`src/rtl/cic_rate_ctrl.sv`:
```
// Rate controller for a CIC decimator: loads a new decimation ratio, gates the
// sample/output strobes around the change and discards the settling outputs.
module cic_rate_ctrl #(
  parameter int RATE_DW    = 32,
  parameter int CIC_N      = 7,
  parameter int RATE_MIN   = 2,
  parameter int RATE_MAX   = 10,
  parameter int RATE_DEF   = 10,
  parameter int SETTLE_OUT = CIC_N
) (
  input  logic               clk,
  input  logic               reset_n,
  input  logic [RATE_DW-1:0] s_axis_cfg_tdata,
  input  logic               s_axis_cfg_tvalid,
  output logic               s_axis_cfg_tready,
  input  logic               s_in_tvalid,
  output logic               m_cic_in_tvalid,
  output logic [RATE_DW-1:0] m_rate_tdata,
  output logic               m_rate_tvalid,
  input  logic               s_cic_out_tvalid,
  output logic               m_out_tvalid,
  output logic [RATE_DW-1:0] rate_cur,
  output logic               busy,
  output logic               cfg_err,
  output logic [15:0]        drop_cnt
);

  localparam logic [1:0] ST_INIT   = 2'd0;
  localparam logic [1:0] ST_APPLY  = 2'd1;
  localparam logic [1:0] ST_SETTLE = 2'd2;
  localparam logic [1:0] ST_RUN    = 2'd3;

  localparam int CNT_W = (SETTLE_OUT > 1) ? $clog2(SETTLE_OUT) : 1;
  localparam logic [CNT_W-1:0]   SETTLE_LAST = (SETTLE_OUT > 0) ? CNT_W'(SETTLE_OUT - 1) : {CNT_W{1'b0}};
  localparam logic [RATE_DW-1:0] RATE_MIN_W  = RATE_DW'(RATE_MIN);
  localparam logic [RATE_DW-1:0] RATE_MAX_W  = RATE_DW'(RATE_MAX);
  localparam logic [RATE_DW-1:0] RATE_DEF_W  = RATE_DW'(RATE_DEF);

  if (RATE_MIN < 1 || RATE_MIN > RATE_MAX || RATE_DEF < RATE_MIN || RATE_DEF > RATE_MAX) begin : g_bad_params
    $error("cic_rate_ctrl: illegal RATE_MIN/RATE_MAX/RATE_DEF combination");
  end

  logic [1:0]         state_r, state_nxt_s;
  logic [RATE_DW-1:0] pend_r, pend_nxt_s;
  logic [RATE_DW-1:0] rate_cur_r, rate_cur_nxt_s;
  logic [CNT_W-1:0]   settle_cnt_r, settle_cnt_nxt_s;
  logic               cfg_err_r, cfg_err_nxt_s;
  logic [15:0]        drop_cnt_r, drop_cnt_nxt_s;
  logic               cfg_hs_s;
  logic               cfg_legal_s;

  assign cfg_hs_s    = s_axis_cfg_tvalid & (state_r == ST_RUN);
  assign cfg_legal_s = (s_axis_cfg_tdata >= RATE_MIN_W) && (s_axis_cfg_tdata <= RATE_MAX_W);

  // Next-state and datapath update for the rate-change sequence
  always_comb begin
    state_nxt_s      = state_r;
    pend_nxt_s       = pend_r;
    rate_cur_nxt_s   = rate_cur_r;
    settle_cnt_nxt_s = settle_cnt_r;
    cfg_err_nxt_s    = 1'b0;
    drop_cnt_nxt_s   = drop_cnt_r;
    case (state_r)
      ST_INIT: begin
        state_nxt_s = ST_APPLY;
        pend_nxt_s  = RATE_DEF_W;
      end
      ST_APPLY: begin
        rate_cur_nxt_s   = pend_r;
        settle_cnt_nxt_s = {CNT_W{1'b0}};
        if (SETTLE_OUT == 0) begin
          state_nxt_s = ST_RUN;
        end else begin
          state_nxt_s = ST_SETTLE;
        end
        // Input strobes are blocked while the decimator reloads its ratio
        if (s_in_tvalid && (drop_cnt_r != 16'hFFFF)) begin
          drop_cnt_nxt_s = drop_cnt_r + 16'd1;
        end else begin
          drop_cnt_nxt_s = drop_cnt_r;
        end
      end
      ST_SETTLE: begin
        if (s_cic_out_tvalid) begin
          if (settle_cnt_r == SETTLE_LAST) begin
            state_nxt_s = ST_RUN;
          end else begin
            settle_cnt_nxt_s = settle_cnt_r + CNT_W'(1);
          end
        end else begin
          settle_cnt_nxt_s = settle_cnt_r;
        end
      end
      ST_RUN: begin
        if (cfg_hs_s) begin
          if (cfg_legal_s) begin
            pend_nxt_s  = s_axis_cfg_tdata;
            state_nxt_s = ST_APPLY;
          end else begin
            cfg_err_nxt_s = 1'b1;
          end
        end else begin
          state_nxt_s = ST_RUN;
        end
      end
      default: begin
        state_nxt_s = ST_INIT;
      end
    endcase
  end

  // State and control registers
  always_ff @(posedge clk or negedge reset_n) begin
    if (!reset_n) begin
      state_r      <= ST_INIT;
      pend_r       <= RATE_DEF_W;
      rate_cur_r   <= RATE_DEF_W;
      settle_cnt_r <= {CNT_W{1'b0}};
      cfg_err_r    <= 1'b0;
      drop_cnt_r   <= 16'h0000;
    end else begin
      state_r      <= state_nxt_s;
      pend_r       <= pend_nxt_s;
      rate_cur_r   <= rate_cur_nxt_s;
      settle_cnt_r <= settle_cnt_nxt_s;
      cfg_err_r    <= cfg_err_nxt_s;
      drop_cnt_r   <= drop_cnt_nxt_s;
    end
  end

  // Strobe gating is combinational so pass-through in RUN has zero latency
  assign s_axis_cfg_tready = (state_r == ST_RUN);
  assign busy              = (state_r != ST_RUN);
  assign m_cic_in_tvalid   = s_in_tvalid & ((state_r == ST_SETTLE) || (state_r == ST_RUN));
  assign m_out_tvalid      = s_cic_out_tvalid & (state_r == ST_RUN);
  assign m_rate_tvalid     = (state_r == ST_APPLY);
  assign m_rate_tdata      = (state_r == ST_APPLY) ? pend_r : rate_cur_r;
  assign rate_cur          = rate_cur_r;
  assign cfg_err           = cfg_err_r;
  assign drop_cnt          = drop_cnt_r;

endmodule

```
`config.mk`:
```
export PLATFORM = asap7
export DESIGN_NAME = cic_rate_ctrl
export DESIGN_NICKNAME = d
export VERILOG_FILES = /design/src/rtl/cic_rate_ctrl.sv
export SDC_FILE = /design/constraint.sdc
export NUM_CORES = 1
export LEC_CHECK = 0
export ABC_AREA = 1
export BUFFER_PORTS_ARGS = -buffer_cell BUFx2_ASAP7_75t_R
export CORE_MARGIN = 2.5
export CORE_UTILIZATION = 58
export CORNER = TC
export DETAILED_ROUTE_END_ITERATION = 8
export PLACE_DENSITY = 0.86
export SLEW_MARGIN = 20
export SYNTH_ARGS = -nofsm -noshare
export SYNTH_HDL_FRONTEND = slang
export SYNTH_SLANG_ARGS = --single-unit
```
`constraint.sdc`:
```
# times in ps, capacitances in fF
create_clock -name clk -period 457 [get_ports clk]
set_input_delay 68.55 -clock clk [delete_from_list [all_inputs] [get_ports clk]]
set_output_delay 68.55 -clock clk [all_outputs]
set_load 0.5 [all_outputs]
```
==> Word-level counts from Yosys, hierarchy flattened <==
Index checks and enable logic that the tools add are counted.
{ "classes": {"addsub": 2, "mul": 0, "div_mod_pow": 0, "n_lt_le_gt_ge": 2, "n_eq_ne": 12, "shifts": 0, "muxes": 15, "n_bitwise": 3, "n_reduce_logical": 10} }
{ "ops": {"columns": ["operator", "count"], "rows": [
  ["2-to-1 mux 32 bit", 3],
  ["case mux 32 bit (2 select lines)", 1],
  [">= comparator 32 x 2 -> 1 bit (second input constant)", 1],
  ["<= comparator 32 x 4 -> 1 bit (second input constant)", 1],
  ["adder 16 x 1 -> 16 bit (second input constant)", 1],
  ["!= test 16 bit (second input constant)", 1],
  ["AND reduction 3 bit", 3],
  ["2-to-1 mux 2 bit", 4],
  ["!= test 2 bit (second input constant)", 4],
  ["case mux 2 bit (4 select lines)", 1],
  ["2-to-1 mux 3 bit", 2],
  ["case mux 3 bit (2 select lines)", 1],
  ["== test 2 bit (second input constant)", 2],
  ["!= test 2 x 1 -> 1 bit (second input constant)", 2],
  ["nonzero test 2 bit", 2],
  ["adder 3 x 1 -> 3 bit (second input constant)", 1],
  ["AND 1 bit", 3],
  ["== test 3 bit (second input constant)", 1],
  ["2-to-1 mux 1 bit", 3],
  ["!= test 3 x 2 -> 1 bit (second input constant)", 1],
  ["== test 2 x 1 -> 1 bit (second input constant)", 1],
  ["logical AND 1 bit", 2],
  ["zero test 2 bit", 1],
  ["AND reduction 2 bit", 1],
  ["logical OR 1 bit", 1]
]} }
{ "totals": {"regBits": 86, "latchBits": 0, "ram_bits": 0, "rom_bits": 0, "word_cells": 50, "memories": 0} }

==> Depth between registers and ports, before layout <==
Gate-level depths: netlist of the first run.
{ "logic_depth": {"depth_word": 5, "mapped_depth": 9} }

==> Worst setup path before layout of the first run <==
No wires, ideal clock.
{ "synth_timing": {"path_type": "register to output", "startpoint": "register state_r[1]", "endpoint": "output m_rate_tdata[10]", "t_arrival_ps": 210.8, "required_time_ps": 388.4, "slack_ps": 177.6, "path_stages_with_launch": 6, "path_buffers": 1, "cell_sequence": "DFFASRHQNx1 INVx1 NOR2x2 BUFx2 NAND2x1 OA21x2"} }
{ "synth_via": {"elab_chain_len": 2} }
{ "synth_rtl": {"columns": ["item", "line_no", "source"], "rows": [
  ["start, declared", "43", "logic [1:0] state_r, state_nxt_s;"],
  ["start signal, assigned", "122", "state_r <= state_nxt_s;"],
  ["== test 2 x 1 -> 1 bit", "137", "assign m_rate_tdata = (state_r == ST_APPLY) ? pend_r : rate_cur_r;"],
  ["2-to-1 mux 32 bit", null, null],
  ["end, declared", "18", "output logic [RATE_DW-1:0] m_rate_tdata,"]
]} }
Every way passes these cells.

==> Worst setup path in the final report of the first run <==
{ "layout_timing": {"startpoint": "register state_r[1]", "endpoint": "output m_rate_tdata[2]"} }
Same word-level chain as after synthesis.

==> results of run 1 <==
==> critical path: stages, from the launching register on <==
cell         delay [ps]
DFFASRHQNx1          87
INVx1                30
NOR2x2               15
BUFx3                45
INVx1                42
NOR2x1               17
AO21x1               26
BUFx2                21
==> registers in the layout (all words and copies together) (netlist names) <==
name	count
rate_cur	32
settle_cnt_r	3
drop_cnt	16
cfg_err	1
pend_r	32
state_r	2
==> cell usage after synthesis <==
master        n
AND3x1        5
OR2x2         1
OA21x2       33
INVx1        61
INVx4         1
NOR3x1        2
BUFx3         1
AOI211x1      1
OA211x2       1
AOI21x1       4
XNOR2x2       2
TIEHIx1       1
AND4x2        1
BUFx6f        3
NOR3x2        1
NOR2x1       66
OR3x1         4
AO21x1        8
XOR2x2       10
AND2x2        8
NAND2x2       2
INVx2         5
NAND3x2       1
BUFx2         6
INVx5         1
NAND3x1       2
NAND2x1      49
NOR2x2        3
OAI21x1      17
DFFASRHQNx1  86
AO31x2        1
==> worst max-delay path by stage <==
stage / startpoint / endpoint / slack (ps) / depth (start not counted)
floorplan: state_r[1] / m_rate_tdata[10] / 178 / 5
global placement: state_r[1] / m_rate_tdata[0] / 118 / 7
detailed placement: state_r[1] / drop_cnt[10] / 111 / 8
CTS: state_r[1] / m_rate_tdata[0] / 34 / 7
global route: state_r[1] / m_rate_tdata[0] / 20 / 7
finish: state_r[1] / m_rate_tdata[2] / 38 / 7
==> metrics by stage <==
| step | std cells | worst slack (ps) | hold slack (ps) | power, mW | utilization [%] |
|---|---|---|---|---|---|
| after CTS | 676 | 34.28 | 8.827 | 0.2917 | 76.85 |
| after detailed placement | 660 | 111.3 | 56.10 | 0.1752 | 75.31 |
| after floorplan | 472 | 177.6 | 41.88 | 0.1633 | - |
| after global routing | 676 | 20.05 | 6.439 | 0.3003 | 76.85 |
| final | 676 | 37.88 | 5.942 | 0.2906 | 76.85 |
| after global placement | 660 | 117.5 | 54.91 | 0.1750 | 75.31 |
==> layout make-up <==
type / count / area, sq um
timing repair buffer: 126 / 9.244
fill: 506 / 22.60
sequential: 86 / 32.60
clock inverter: 6 / 0.6415
inverter: 68 / 3.149
clock buffer: 10 / 0.8602
tap: 72 / 2.100
tie: 86 / 3.762
multi-input combinational: 222 / 22.67
==> power groups by stage <==
stage	registers, mW	clock network [mW]	logic (mW)
floorplan	0.155	0	0.00864
global placement	0.155	0	0.0204
detailed placement	0.155	0	0.0206
CTS	0.149	0.123	0.0206
global route	0.149	0.129	0.0223
finish	0.149	0.121	0.0206
==> metal layers <==
layer  share of wire [%]  global-route usage [%]  vias to the layer above
M1                     -                       -                     1506
M5                   4.6                   2.204                        0
M7                     0                       0                        -
M6                     0                       0                        0
M2                    31                   12.41                     2096
M4                    17                   4.985                       68
M3                    47                   13.03                      286
==> cells by family after synthesis <==
group	count (synthesis)	share of synthesized area (%)
other cells	1	0.07360
flops	86	54.86
buf+inv	78	6.919
simple gates	145	23.06
compound gates	65	11.85
xor+xnor	12	3.238
==> metrics.sh, run 1 <==
TIMING.MAX_CAP.VIOLATIONS=0
SLEW-LIMIT-HEADROOM_PCT=62.32
SYNTH_LARGEST_AREA_CELL='DFFASRHQNx1'
DIE-HEIGHT_MICRONS=15.12
TIMING_WORST_SETUP_PATH_TYPE='reg -> out'
AVERAGE_INSTANCE_AREA_AFTER_SYNTHESIS_SQ_UM=0.1536
CRITICAL_PATH.STARTPOINT_TYPE='register'
WORST_EP_REQUIRED_TIME_PS=388
DRIVE_GT1_SHARE_PCT=35.26
POWER_SHARE_OF_THE_SEQUENTIAL_GROUP_PCT=51.1
GRT_PASS1_WL_MM=1.955
POWER.SWITCHING_uW=97.54
VIAS_PER_CELL=5.852
CLOCK_TREE.HTREE_LEVEL_COUNT=3
MOST-COMMON-LAYOUT-CELLS='BUFx2 (131), DFFASRHQNx1 (86), TIEHIx1 (86)'
CLOCK_TREE_FROM_TRITONCTS='built'
FINAL_COMMON_CELL='BUFx2'
HOLDBUFCOUNTCTS=0
SYNTHESIS.INSTANCES=387
HOLD_VIOLATION_COUNT_IN_THE_FINAL_REPORT=0
DRTANTENNAVIOLNETS=0
FMAXACHIEVABLE_GHz=2.386
CLOCK-SKEW-FINAL_PS=8.204
GRT_OVERFLOW=0
TIMING.REG2REG.SETUP_SLACK_PS=105
SETUP_VIOL_COUNT_FINAL=0
ROUTED-WL-M3_MICRONS=590
SEQ_AREA_FRAC_SYNTH_PCT=54.86
SETUP-TNS-FINAL_PS=0
SHARE_CLK_OF_TOTAL_POWER_PCT=41.8
INTERNAL-POWER_uW=193.0
NETLIST_AREA_SQ_UM=59.43
CLKSLEWWORSTSETUPHOLDPATHS_PS=47
DIEAREA_SQ_UM=228.7
FF2FF_PATH_DEPTH=8
FLOORPLAN.CORE_AREA_SQ_UM=97.63
AREAGROWTHSYNTHTOFINISH_PCT=26.25
YOSYS_REGISTER_BITS=86
YS_TYPES=31
TOTAL_LEAKAGE_POWER_nW=60.01
CTSROOTBUFFERMASTER='BUFx2'
ROW_COUNT=36
POWER.IR.VDD_WORST_uV=1762
RR_ENDPOINT='drop_cnt[10]'
WORST_HOLD_CHECK_PATH_TYPE='in -> async'
COMB_POWER_SHARE_PCT=7.1
M2_LENGTH_MICRONS=386
FIRST_GLOBAL_VIAS=3756
CTS_INSERTED_BUFFERS=9
ROUTED-VIA-COUNT=3956
POWER.DENSITY_nW_PER_UM2=3873
CTSLONGESTPATHBUFFERS=2
IO-PIN-COUNT=123
DIODES=0
SYNTH_AREA_LEADERS='DFFASRHQNx1 (55%), NOR2x1 (9.7%), NAND2x1 (7.2%)'
PORT_BUFFERS=122
FINALCRITICALPERIOD_PS=419.1
CTS_REPAIR_RESIZE_COUNT=0
RSZ_0062_RAISED_AFTER_GLOBAL_ROUTING='no'
HPWL_MM=1.033
TIMING_WORST_SLEW_PIN_VALUE_PS=120.6
FINALWIRELENGTH_MM=1.243
YOSYSTOPAREACELLSHARE_PCT=54.86
CTS.SINKS=86
TRITONROUTE_PASS_1_ITERS=4
STATUS='finished, final reports clean'
GLOBALROUTETOTALUTIL_PCT=6.636
FIRST_ITER_VIOLATIONS=63
DETAIL_ROUTE.WL_PER_CELL_MICRONS=1.839
FIN_CRIT_SH_PCT=91.71
CRITPATHMAXFANOUT=28
DR_WL_M4_MICRONS=208
STDCELL_AREA_SQ_UM=75.03
CRITICAL_PATH.REG2REG.STARTPOINT='state_r[1]'
CP_DATA_ARRIVAL_TIME_PS=351
GRT_MAX_DEGREE=37
INITIAL_UTILIZATION_PCT=60.87
CLK-INSERTION-DELAY-LATE_PS=69
DRCVIOLATIONCOUNT=0
POST_PLACEMENT_CELL_AREA_SQ_UM=73.53
FINISH.NET_COUNT=636
POWER_SWITCHING_SHARE_PCT=33.56
PLACE_CONGESTION=0.5642
YOSYSWARNINGS=1
FINALMAXSLEWVIOLATIONS=0
POST-CTS-SETUP-BUFFERS=0
CRIT_PATH_END_KIND='output pin'
DIE_WIDTH_MICRONS=15.12
No activity file was read; power rests on OpenSTA's default activity.
==> inputs of run 2 (changes only) <==
--- a/config.mk
+++ b/config.mk
@@ -5,13 +5,14 @@
 export SDC_FILE = /design/constraint.sdc
 export NUM_CORES = 1
 export LEC_CHECK = 0
-export ABC_AREA = 1
 export BUFFER_PORTS_ARGS = -buffer_cell BUFx2_ASAP7_75t_R
 export CORE_MARGIN = 2.5
-export CORE_UTILIZATION = 58
+export CORE_UTILIZATION = 57
 export CORNER = TC
+export CTS_CLUSTER_SIZE = 14
 export DETAILED_ROUTE_END_ITERATION = 8
-export PLACE_DENSITY = 0.86
+export PLACE_DENSITY = 0.85
+export SKIP_CTS_REPAIR_TIMING = 1
 export SLEW_MARGIN = 20
 export SYNTH_ARGS = -nofsm -noshare
 export SYNTH_HDL_FRONTEND = slang
==> run 2 against run 1 <==
Effect of this change:
- core utilization is 0.070 points lower
- largest cell class unchanged
- total power increased by 13%
- clock-buffer cell count up 1
- first-iteration DRC count unchanged
- cell count fell by 5.6%
- synthesized cell count fell by 9.0%
==> metrics.sh, run 2 <==
STATUS='finished, final reports clean'  # unchanged
FIN_WS_PS=18.19  # was 37.88 ps
RSZ_0062_RAISED_AFTER_GLOBAL_ROUTING='no'  # unchanged
CRITICAL_PATH.STARTPOINT_TYPE='register'  # unchanged
SYNTHTOPCELLSBYCOUNT='DFFASRHQNx1 (86), INVx1 (61), NAND2x1 (40)'  # was DFFASRHQNx1 (86), NOR2x1 (66), INVx1 (61)
POWER_SWITCHING_SHARE_PCT=32.70  # was 33.56%
CTS.SINKS=86  # unchanged
CLK-INSERTION-DELAY-LATE_PS=66  # was 69 ps
FINISH.UTILIZATION_PCT=76.78  # was 76.85%
CLOCK_TREE.HTREE_LEVEL_COUNT=3  # unchanged
YOSYS_REGISTER_BITS=86  # unchanged
CRIT_PATH_END_KIND='output pin'  # unchanged
DIE_WIDTH_MICRONS=14.90  # was 15.12 microns
FINAL_COMMON_CELL='BUFx2'  # unchanged
SYNTH_LARGEST_AREA_CELL='DFFASRHQNx1'  # unchanged
POWER_SHARE_OF_THE_SEQUENTIAL_GROUP_PCT=52.1  # was 51.1%
FMAXACHIEVABLE_GHz=2.279  # was 2.386 GHz
YOSYSTOPAREACELLSHARE_PCT=58.35  # was 54.86%
POWER.SWITCHING_uW=107.2  # was 97.54 uW
STDCELL_AREA_SQ_UM=71.31  # was 75.03 sq um
DRTANTENNAVIOLNETS=0  # unchanged
AREAGROWTHSYNTHTOFINISH_PCT=27.63  # was 26.25%
GRT_MAX_DEGREE=72  # was 37
AVERAGE_INSTANCE_AREA_AFTER_SYNTHESIS_SQ_UM=0.1587  # was 0.1536 sq um
GRT_OVERFLOW=0  # unchanged
SEQ_AREA_FRAC_SYNTH_PCT=58.35  # was 54.86%
INITIAL_UTILIZATION_PCT=60.16  # was 60.87%
POWER.IR.VDD_WORST_uV=1680  # was 1762 uV
DRIVE_GT1_SHARE_PCT=35.56  # was 35.26%
TIMING_WORST_SETUP_PATH_TYPE='reg -> out'  # unchanged
CP_DATA_ARRIVAL_TIME_PS=370  # was 351 ps
FINISH.NET_COUNT=601  # was 636
CTS_INSERTED_BUFFERS=9  # unchanged
POWER.DENSITY_nW_PER_UM2=4596  # was 3873 nW/um^2
MOST_FREQUENT_CELL_AFTER_SYNTHESIS='DFFASRHQNx1'  # unchanged
DIEAREA_SQ_UM=222.0  # was 228.7 sq um
ASYNCSETRESETFLOPFRACSYNTH_PCT=100.0  # unchanged
FIRST_GLOBAL_VIAS=3723  # was 3756
CLOCK_TREE_FROM_TRITONCTS='built'  # unchanged
CRITICAL_PATH.SLOWEST_CELL='DFFASRHQNx1'  # unchanged
GLOBALROUTETOTALUTIL_PCT=6.560  # was 6.636%
YS_TYPES=29  # was 31
NETLIST_AREA_SQ_UM=55.87  # was 59.43 sq um
WORST_EP_REQUIRED_TIME_PS=388  # about the same
SYNTHESIS.INSTANCES=352  # was 387
FLOORPLAN.CORE_AREA_SQ_UM=92.87  # was 97.63 sq um
FINALMAXSLEWVIOLATIONS=0  # unchanged
WORST_HOLD_CHECK_PATH_TYPE='in -> reg'  # was in -> async
POST_PLACEMENT_CELL_AREA_SQ_UM=69.82  # was 73.53 sq um
FINALCRITICALPERIOD_PS=438.8  # was 419.1 ps
HOLD_VIOLATION_COUNT_IN_THE_FINAL_REPORT=0  # unchanged
PLACE.DETAILED.INSTANCES=621  # was 660
FINALWIRELENGTH_MM=1.225  # was 1.243 mm
CRIT_TOP_CELL='NAND2x1'  # was INVx1
SYNTH_AREA_LEADERS='DFFASRHQNx1 (58%), OA21x2 (6.6%), NAND2x1 (6.3%)'  # was DFFASRHQNx1 (55%), NOR2x1 (9.7%), NAND2x1 (7.2%)
CRITPATHMAXFANOUT=71  # was 28
TOTAL_LEAKAGE_POWER_nW=57.70  # was 60.01 nW
SLEW-LIMIT-HEADROOM_PCT=46.77  # was 62.32%
CTSROOTBUFFERMASTER='BUFx2'  # unchanged
YOSYSWARNINGS=1  # unchanged
DRCVIOLATIONCOUNT=0  # unchanged
DIE-HEIGHT_MICRONS=14.90  # was 15.12 microns
ROW_COUNT=35  # was 36
DETAIL_ROUTE.WL_PER_CELL_MICRONS=1.920  # was 1.839 microns
PORT_BUFFERS=122  # unchanged
TIMING.MAX_CAP.VIOLATIONS=0  # unchanged
TIMING_WORST_SLEW_PIN_VALUE_PS=170.3  # was 120.6 ps
SHARE_CLK_OF_TOTAL_POWER_PCT=34.2  # was 41.8%
SETUP_VIOL_COUNT_FINAL=0  # unchanged
CRITICAL-PATH-TOP-DELAY-FAMILY='flip-flops'  # was buffers and inverters
GRT_PASS1_WL_MM=1.902  # was 1.955 mm
SETUP-TNS-FINAL_PS=0  # unchanged
TIMING.CRITICAL_PATH.SLOWEST_CELL_DELAY_PS=98  # was 87 ps
FIN_CELLS=638  # was 676
PLACEMENT_STAGE_WORST_SETUP_SLACK_PS=102.2  # was 111.3 ps
CRIT_CHAIN='NAND2x1 -> INVx2 -> BUFx6f -> NAND2x1 -> OA21x2 -> BUFx2'  # was INVx1 -> NOR2x2 -> BUFx3 -> INVx1 -> NOR2x1 -> AO21x1 -> BUFx2
IO-PIN-COUNT=123  # unchanged
TRITONROUTE_PASS_1_ITERS=4  # unchanged
HPWL_MM=1.009  # was 1.033 mm
CTSLONGESTPATHBUFFERS=2  # unchanged
TIMING.CRITICAL_PATH.BUF_INV=3  # was 4
FIRST_ITER_VIOLATIONS=63  # unchanged
CLKSLEWWORSTSETUPHOLDPATHS_PS=41  # was 47 ps
PLACE_CONGESTION=0.5355  # was 0.5642
MOST-COMMON-LAYOUT-CELLS='BUFx2 (132), DFFASRHQNx1 (86), TIEHIx1 (86)'  # was BUFx2 (131), DFFASRHQNx1 (86), TIEHIx1 (86)
VIAS_PER_CELL=5.967  # was 5.852
FIN_CRIT_SH_PCT=96.02  # was 91.71%
CLOCK-SKEW-FINAL_PS=6.907  # was 8.204 ps
YS_DOMINANT_REG_CELL='DFFASRHQNx1'  # unchanged
COMB_POWER_SHARE_PCT=13.7  # was 7.1%
ROUTED-VIA-COUNT=3807  # was 3956
INTERNAL-POWER_uW=220.5  # was 193.0 uW
DIODES=0  # unchanged
run 2: changes by cell type after synthesis, sizes merged, moves of 6 or more:
cell and delta:
INV -6, XNOR2 +7, AND4 +7, XOR2 -10
OAI21 -16, NOR2 -31, OR4 +10, NAND2 -11
run 2: metrics by stage:
stage / power (mW) / hold WS [ps]
2_1_floorplan: 0.2026 / 41.88
3_3_place_gp: 0.2175 / 61.83
3_5_place_dp: 0.2190 / 61.84
4_1_cts: 0.3257 / 10.28
5_1_grt: 0.3389 / 5.874
6_report: 0.3277 / 10.49
run 2: routing by layer:
layer | vias up | wire length [microns] | track usage, %
M1 | 1443 | - | -
M2 | 2015 | 378 | 12.33
M3 | 295 | 577 | 12.63
M4 | 54 | 224 | 5.316
M5 | 0 | 45 | 2.064
M6 | 0 | 0 | 0
M7 | - | 0 | 0
run 2: path summary, 6_finish.rpt:
check | from | endpoint | slack, ps | cells after the start
max in group asynchronous | reset_n | drop_cnt[0] | 306 | 2
worst max-delay path | state_r[1] | m_rate_tdata[0] | 18 | 6
worst max register to register | state_r[0] | drop_cnt[11] | 121 | 7
worst min-delay path | s_axis_cfg_tvalid | cfg_err | 10 | 2
worst min register to register | pend_r[20] | pend_r[20] | 60 | 1
min in group asynchronous | reset_n | rate_cur[7] | 24 | 1
run 2: cells by family after synthesis:
kind of cell	Yosys count	share of synthesized area (%)
and+or+nand+nor	126	21.53
DFF	86	58.35
buffers and inverters	75	7.150
AOI/OAI and AO/OA	55	10.15
xor gates and xnor gates	9	2.740
other	1	0.07829
run 2: final cells by class:
type                    instances  area (sq um)
well taps                      70         2.041
inverters                      62         2.741
clock buffers                  11        0.9331
repair buffers                129         9.623
flip-flops and latches         86         32.60
multi-input cells             190         19.23
tie cells                      86         3.762
clock inverters                 4        0.3791
fillers                       504         21.56
run 2: power groups by stage:
stage          Clock [mW]  Combinational, mW  Sequential [mW]
3_5_place_dp            0             0.0411            0.178
3_3_place_gp            0             0.0401            0.177
2_1_floorplan           0             0.0276            0.175
6_report            0.112             0.0450            0.171
5_1_grt             0.120             0.0477            0.171
4_1_cts             0.113             0.0412            0.171
